<file path="src/rtl/fact_pkg.sv">
// fact_pkg: register map, control/status bit positions and FSM states of the factorial accelerator
package fact_pkg;

    localparam logic [1:0] ADDR_N      = 2'd0;
    localparam logic [1:0] ADDR_CTRL   = 2'd1;
    localparam logic [1:0] ADDR_STATUS = 2'd2;
    localparam logic [1:0] ADDR_RESULT = 2'd3;

    localparam int GO_BIT   = 0;
    localparam int IE_BIT   = 1;

    localparam int DONE_BIT = 0;
    localparam int ERR_BIT  = 1;
    localparam int BUSY_BIT = 2;

    typedef enum logic [1:0] {
        S_IDLE,
        S_MUL,
        S_DONE,
        S_ERR
    } state_t;

endpackage

</file>
<file path="src/rtl/fact_mul_step.sv">
// fact_mul_step: one full-width multiply of the running product by the counter, with overflow flag
module fact_mul_step #(
    parameter int W  = 32,
    parameter int NW = 4
) (
    input  logic [W-1:0]  prod,
    input  logic [NW-1:0] cnt,
    output logic [W-1:0]  nxt,
    output logic          ovf
);

    logic [2*W-1:0] full;

    assign full = (2*W)'(prod) * (2*W)'(cnt);
    assign nxt  = full[W-1:0];
    assign ovf  = |full[2*W-1:W];

endmodule

</file>
<file path="src/rtl/fact_accel.sv">
// fact_accel: memory-mapped iterative factorial engine with overflow detection, busy write-lock and interrupt
module fact_accel
    import fact_pkg::*;
#(
    parameter int W  = 32,
    parameter int NW = 4
) (
    input  logic          Clk,
    input  logic          Rst,
    input  logic [1:0]    A,
    input  logic          WE,
    input  logic [NW-1:0] WD,
    output logic [W-1:0]  RD,
    output logic          Irq
);

    state_t        st, nxt_st;
    logic [NW-1:0] n, cnt;
    logic [W-1:0]  prod, result, mul_nxt;
    logic          ie, ovf, busy, done, err, wr_ok, go, cnt_le1;

    fact_mul_step #(.W(W), .NW(NW)) u_step (
        .prod (prod),
        .cnt  (cnt),
        .nxt  (mul_nxt),
        .ovf  (ovf)
    );

    assign wr_ok   = WE && !busy;
    assign go      = wr_ok && A == ADDR_CTRL && WD[GO_BIT];
    assign cnt_le1 = cnt <= NW'(1);

    // state register
    always_ff @(posedge Clk or posedge Rst) begin
        if (Rst) st <= S_IDLE;
        else     st <= nxt_st;
    end

    // next state: GO is only honoured outside MUL; MUL ends on the last factor or an overflow
    always_comb begin
        nxt_st = st;
        if (st == S_MUL) nxt_st = cnt_le1 ? S_DONE : ovf ? S_ERR : S_MUL;
        else if (go)     nxt_st = S_MUL;
    end

    // status flags decoded from state, interrupt is level from the sticky flags
    always_comb begin
        busy = st == S_MUL;
        done = st == S_DONE;
        err  = st == S_ERR;
        Irq  = ie && (done || err);
    end

    // software-visible registers, all writes dropped while busy
    always_ff @(posedge Clk or posedge Rst) begin
        if (Rst) begin
            n  <= '0;
            ie <= 1'b0;
        end else if (wr_ok) begin
            if (A == ADDR_N)    n  <= WD;
            if (A == ADDR_CTRL) ie <= WD[IE_BIT];
        end
    end

    // datapath: load on GO, then multiply downward; result is published only on a clean finish
    always_ff @(posedge Clk or posedge Rst) begin
        if (Rst) begin
            cnt    <= '0;
            prod   <= '0;
            result <= '0;
        end else if (go) begin
            cnt    <= n;
            prod   <= W'(1);
            result <= '0;
        end else if (busy) begin
            if (cnt_le1) result <= prod;
            else if (!ovf) begin
                prod <= mul_nxt;
                cnt  <= cnt - NW'(1);
            end
        end
    end

    // read mux, combinational from the address
    always_comb begin
        RD = A == ADDR_N      ? W'(n) :
             A == ADDR_CTRL   ? W'({ie, 1'b0}) :
             A == ADDR_STATUS ? W'({busy, err, done}) : result;
    end

endmodule

</file>
<file path="config.mk">
export PLATFORM = ihp-sg13g2
export DESIGN_NAME = fact_accel
export DESIGN_NICKNAME = d
export VERILOG_FILES = /design/src/rtl/fact_pkg.sv /design/src/rtl/fact_mul_step.sv /design/src/rtl/fact_accel.sv
export SDC_FILE = /design/constraint.sdc
export NUM_CORES = 1
export LEC_CHECK = 0
export BUFFER_PORTS_ARGS = -buffer_cell sg13g2_buf_2
export CAP_MARGIN = 20
export CORE_AREA = 35 35 197 200
export CTS_CLUSTER_SIZE = 7
export DETAILED_ROUTE_END_ITERATION = 10
export DIE_AREA = 0 0 232 235
export PLACE_DENSITY_LB_ADDON = 0.25
export SYNTH_ARGS = -nofsm -noshare
export SYNTH_HDL_FRONTEND = slang
export SYNTH_SLANG_ARGS = --single-unit
</file>
<file path="constraint.sdc">
create_clock -name Clk -period 4.65 [get_ports Clk]
set_input_delay 0 -clock Clk [delete_from_list [all_inputs] [get_ports Clk]]
set_output_delay 0 -clock Clk [all_outputs]
set_load 0.02 [all_outputs]
</file>
==> out/qor.csv, run 1 <==
stage;metric;value;unit
timing;Rel. slew slack;0.762;
critical_path;CP Max Fanout;8;
timing;fin. max-slew vios;0;
floorplanning;Tap Count;0;
global_routing;number of global-route vias before repair;8067;
critical_path;crit path DAT;4.26;ns
cts;hold buffers post-CTS;5;
critical_path;reg-to-reg critical path endpoint;prod[10];
global_routing;largest net degree at the start of global routing;17;
yosys;Yosys reg bits;75;
cts;CTS tree;done;
yosys;Synthesized Nets;1253;
critical_path;r2r setup slk;0.54;ns
floorplanning;Rows;42;
critical_path;Worst Setup End Kind;register;
critical_path;worst path bufs/invs;6;
final_layout;fraction of layout cells with a size suffix above 1;0.0477;
timing;Worst-Margin Slew;0.596;ns
yosys;top cells by count, synth;nand2_1 (253), xnor2_1 (127), a21oi_1 (110), o21ai_1 (80), and2_1 (79);
global_routing;initial antenna violation count;0;
place;Post-DP HPWL;23700;µm
global_routing;first-pass GRT wire length;48800;µm
critical_path;slowest cell on the critical path;a221oi_1;
cts;number of CTS-inserted buffers;17;
floorplanning;Horiz. Die Dim;232;µm
hold_path;Worst Hold Class;in -> async;
drt;number of detailed-route iterations in the first pass;4;
timing;Setup Skew;0.00606;ns
yosys;Synth Area per Inst;12.4;µm²
yosys;Post-synth top flop;dfrbpq_1;
yosys;Yosys top cell area share;0.238;
floorplanning;Die Y;235;µm
place;PortBufs;41;
yosys;post-synthesis cell count;1244;
timing;fin crit period;4.11;ns
yosys;count leader, synth;nand2_1;
critical_path;WS Path Type;reg -> reg;
outcome;violated checks;max-fanout violations;
floorplanning;Initial Util;0.601;
drt;Routed WL;29800;µm
cts;Post-CTS Setup Inserts;0;
critical_path;worst r2r path cells;21;
floorplanning;core area;25700;µm²
floorplanning;Die Footprint;54500;µm²
drt;vias per inst;6.24;
critical_path;Crit path max-delay family;buffers and inverters;
final_layout;area grow syn2layout;5.76;%
timing;max-fanout violation count;1;
cts;clock transition at the registers of the reported paths;0.03;ns
cts;CTS H-Tree Depth;4;
final_layout;Finished Core Util;0.636;
drt;DRC viols;0;
outcome;status;finished with violations;
yosys;Synthesis Warnings;1;
yosys;Synth area leader;dfrbpq_1;
flow_run;Max-Cap Viols;0;
cts;Worst-Skew Late Latency;0.29;ns
timing;Setup-failing EPs final;0;
timing;Total Neg Setup Slack;0;ns
drt;drt initial violations;543;
timing;RSZ-0062 raised after global routing;no;
floorplanning;io pins;42;
place;RD Place Congestion;0.534;
yosys;post-synthesis sequential area ratio;0.238;
critical_path;Max stage delay on crit path;0.51;ns
critical_path;CP Launch Type;register;
final_layout;fin nets;1327;
cts;clock tree buffer depth;2;
critical_path;CP Cell Sequence;buf_1, buf_1, buf_1, buf_1, nand2_1, xnor2_1, xnor2_1, xor2_1, and3_1, nor2_1, and3_1, a221oi_1, or3_1, and3_2, nor4_2, or3_1, a221oi_1, buf_1, buf_1, nor2_1, nor3_1;
global_routing;remaining global-route overflow;0;
final_layout;Ant. Diodes;0;
cts;CTS Root Cell;buf_8;
timing;Final Cycle Share;0.883;
timing;highest clock rate;0.243;GHz
yosys;top cells by area, synth;dfrbpq_1 (24%), xnor2_1 (12%), nand2_1 (12%);
drt;Detail Route Antenna Nets;0;
cts;CTS-repair resized insts;0;
critical_path;FF-to-FF Start;cnt[2];
yosys;synthesized area;15400;µm²
global_routing;GRT Total Usage;0.0725;
timing;final hold violations;0;
critical_path;data required time of the worst path;4.81;ns
cts;Sink Count;75;
drt;vias;8239;
drt;Avg WL per Cell;22.6;µm
critical_path;crit-path most repeated cell;buf_1;
yosys;Yosys cell types;35;
logic make-up after synthesis:
| family | synth area share |
|---|---|
| AO/OA/AOI/OAI | 0.181 |
| buffers and inverters | 0.0887 |
| AND/OR/NAND/NOR | 0.300 |
| multiplexers | 0.0342 |
| flip-flops | 0.238 |
| XOR/XNOR | 0.158 |
sequential cells by signal, indices dropped and copies added, names as in the netlist:
| register | flops |
|---|---|
| prod | 32 |
| n | 4 |
| cnt | 4 |
| ie | 1 |
| st | 2 |
| result | 32 |
stage by stage:
stage | hold WS, ns | instances | setup WS [ns] | area (µm²)
4_1_cts | 0.0410 | 1321 | 0.552 | 16300
3_3_place_gp | 0.194 | 1294 | 0.740 | 15500
2_1_floorplan | 0.129 | 1244 | 1.78 | 15400
3_5_place_dp | 0.194 | 1294 | 0.588 | 15500
5_1_grt | 0.0628 | 1321 | 0.139 | 16300
6_report | 0.0501 | 1321 | 0.542 | 16300
placed cells by master, fill, tap and decap left out:
cell           count
or4_1              3
a221oi_1          18
nor2_1            57
nand4_1           36
and3_2             1
a22oi_1           43
dfrbpq_1          75
and2_1            79
nand2_2            2
or2_1             19
mux4_1             1
o21ai_1           80
a21oi_2            1
nor4_1             3
nor2b_1           20
xnor2_1          127
a21o_1            26
buf_16            16
buf_8              1
nor4_2             1
and4_1             1
xor2_1            41
nand2_1          253
or3_1              5
nand3b_1           7
nand3_1           15
buf_2             41
a21oi_1          110
mux2_1            27
and3_1             5
inv_1             38
nand2b_1          33
dlygate4sd3_1      5
buf_1            117
nor3_1            14
final cells by class:
class	count	area (µm²)
timing repair buffer	163	1300
clock buffer	17	749
fill	1395	9350
multi-input combinational	1028	10400
inverter	33	180
clock inverter	5	27.2
sequential	75	3670
per-layer routing:
metal   part of all wire  wire [µm]  up-vias  GRT usage
Metal1                 -          -     4371          -
Metal2              0.51      15200     3708      0.176
Metal3              0.46      13800      160      0.119
Metal4             0.027        810        0   0.000394
Metal5                 0          0        -          0
worst max path at each step:
stage / startpoint / endpoint / slack, ns / depth (start not counted)
2_1_floorplan: cnt[2] / prod[3] / 1.78 / 20
3_3_place_gp: cnt[2] / prod[10] / 0.74 / 21
3_5_place_dp: cnt[2] / prod[10] / 0.59 / 21
4_1_cts: cnt[2] / prod[10] / 0.55 / 21
5_1_grt: cnt[2] / prod[10] / 0.14 / 21
6_report: cnt[2] / prod[10] / 0.54 / 21
Power of run 1 is left out: the tool's default activity adds up to more than one toggle a clock period on the data nets, which glitch-free logic cannot reach.
==> run 2: changes to the inputs <==
--- a/config.mk
+++ b/config.mk
@@ -7,11 +7,12 @@
 export LEC_CHECK = 0
 export BUFFER_PORTS_ARGS = -buffer_cell sg13g2_buf_2
 export CAP_MARGIN = 20
-export CORE_AREA = 35 35 197 200
+export CORE_AREA = 35 35 233 236
 export CTS_CLUSTER_SIZE = 7
 export DETAILED_ROUTE_END_ITERATION = 10
-export DIE_AREA = 0 0 232 235
-export PLACE_DENSITY_LB_ADDON = 0.25
+export DIE_AREA = 0 0 268 271
+export PLACE_DENSITY_LB_ADDON = 0.08
+export SKIP_CTS_REPAIR_TIMING = 1
 export SYNTH_ARGS = -nofsm -noshare
 export SYNTH_HDL_FRONTEND = slang
 export SYNTH_SLANG_ARGS = --single-unit
==> out/qor.csv, run 2 (same netlist as run 1, synthesis figures left out) <==
stage;metric;value;unit;change
cts;CTS Root Cell;buf_8;;unchanged
cts;Sink Count;75;;unchanged
timing;fin. max-slew vios;0;;unchanged
drt;vias per inst;6.13;;was 6.24
critical_path;CP Launch Type;register;;unchanged
place;Post-DP HPWL;26300;µm;was 23,700 µm
critical_path;data required time of the worst path;4.83;ns;was 4.81 ns
outcome;violated checks;max-fanout violations;;unchanged
timing;highest clock rate;0.252;GHz;was 0.243 GHz
hold_path;Worst Hold Class;in -> reg;;was in -> async
timing;final hold violations;0;;unchanged
global_routing;initial antenna violation count;0;;unchanged
timing;Worst-Margin Slew;0.365;ns;was 0.596 ns
floorplanning;io pins;42;;unchanged
drt;Routed WL;32400;µm;was 29,800 µm
final_layout;Ant. Diodes;0;;unchanged
global_routing;GR Util Metal2;0.129;;was 0.176
critical_path;Worst Setup End Kind;register;;unchanged
timing;Rel. slew slack;0.855;;was 0.762
final_layout;area grow syn2layout;5.66;%;was 5.76%
timing;Final Cycle Share;0.855;;was 0.883
global_routing;Metal4 usage;0;;was 0.000394
global_routing;remaining global-route overflow;0;;unchanged
final_layout;fin nets;1325;;was 1,327
floorplanning;Horiz. Die Dim;268;µm;was 232 µm
global_routing;largest net degree at the start of global routing;17;;unchanged
place;Post-DP Area;15500;µm²;about the same
flow_run;Max-Cap Viols;0;;unchanged
timing;Setup-failing EPs final;0;;unchanged
timing;Total Neg Setup Slack;0;ns;unchanged
floorplanning;Rows;52;;was 42
floorplanning;core area;38900;µm²;was 25,700 µm²
place;PortBufs;41;;unchanged
cts;number of CTS-inserted buffers;17;;unchanged
drt;DRC viols;0;;unchanged
drt;vias;8087;;was 8,239
final_layout;Regs by FF count;prod: 32 flops, result: 32 flops;;unchanged
timing;max-fanout violation count;1;;unchanged
timing;RSZ-0062 raised after global routing;no;;unchanged
cts;clock transition at the registers of the reported paths;0.03;ns;about the same
floorplanning;Initial Util;0.397;;was 0.601
drt;number of detailed-route iterations in the first pass;4;;unchanged
final_layout;design area;16300;µm²;about the same
timing;Setup Skew;0.0130;ns;was 0.00606 ns
global_routing;number of global-route vias before repair;8141;;was 8,067
global_routing;GRT Total Usage;0.0576;;was 0.0725
cts;Worst-Skew Late Latency;0.31;ns;was 0.29 ns
timing;fin crit period;3.97;ns;was 4.11 ns
final_layout;commonest non-fill, non-tap cell in the layout;nand2_1;;unchanged
cts;CTS tree;done;;unchanged
drt;Detail Route Antenna Nets;0;;unchanged
final_layout;most frequent cells in the layout;nand2_1 (253), xnor2_1 (127), buf_1 (115);;was nand2_1 (253), xnor2_1 (127), buf_1 (117)
final_layout;fraction of layout cells with a size suffix above 1;0.0478;;was 0.0477
drt;drt initial violations;377;;was 543
cts;clock tree buffer depth;2;;unchanged
place;RD Place Congestion;0.517;;was 0.534
critical_path;CP Max Fanout;8;;unchanged
floorplanning;Die Footprint;72600;µm²;was 54,500 µm²
outcome;status;finished with violations;;unchanged
drt;Avg WL per Cell;24.6;µm;was 22.6 µm
global_routing;busiest layer in global routing;Metal2;;unchanged
timing;Hold Slack;0.0827;ns;was 0.0501 ns
global_routing;Metal3 GRT Util;0.103;;was 0.119
floorplanning;Die Y;271;µm;was 235 µm
critical_path;r2r setup slk;0.68;ns;was 0.54 ns
cts;CTS H-Tree Depth;4;;unchanged
critical_path;crit path DAT;4.16;ns;was 4.26 ns
floorplanning;Tap Count;0;;unchanged
global_routing;first-pass GRT wire length;50700;µm;was 48,800 µm
critical_path;WS Path Type;reg -> reg;;unchanged
run 2: cell types whose count changed in the layout (fill, tap and decap cells not counted):
cell   change
buf_1      -2
run 2: area by class of cell:
class,instances,area [µm²]
Fill cell,2513,22600
Multi-Input combinational cell,1028,10400
Sequential cell,75,3670
Timing Repair Buffer,161,1290
Clock buffer,17,749
Inverter,33,180
Clock inverter,5,27.2
run 2: worst max-delay path, cell delays in order (launching register included):
cell      delay [ns]
dfrbpq_1        0.22
buf_1           0.17
buf_1           0.18
buf_1           0.19
buf_1           0.20
buf_1           0.19
nand4_1         0.13
a21oi_1         0.16
nand2b_1        0.08
a21oi_1         0.24
xnor2_1         0.18
nand2_1         0.10
nor4_1          0.27
a21oi_1         0.21
a22oi_1         0.18
mux2_1          0.21
a221oi_1        0.16
buf_1           0.15
buf_1           0.18
buf_1           0.19
mux2_1          0.19
and2_1          0.08
run 2: metrics by stage:
stage	setup slack, ns	util	instances
global placement	0.732	0.398	1292
CTS	0.615	0.418	1314
finish	0.676	0.420	1319
floorplan	1.78	-	1244
detailed placement	0.633	0.398	1292
global route	0.185	0.420	1319
run 2: layer usage:
layer / part of all wire / wire length [µm]
Metal3: 0.49 / 15800
Metal4: 0.0075 / 244
Metal5: 0 / 0
Metal2: 0.50 / 16400
run 2: path summary, 6_finish.rpt:
path | startpoint | end | cells after the start
setup / recovery | cnt[3] | prod[8] | 21
hold / removal | WE | ie | 5
setup reg to reg | cnt[3] | prod[8] | 21
hold reg to reg | result[8] | result[8] | 2
max in group asynchronous | Rst | prod[30] | 5
min in group asynchronous | Rst | prod[2] | 2
Power of run 2 is left out for the same reason.
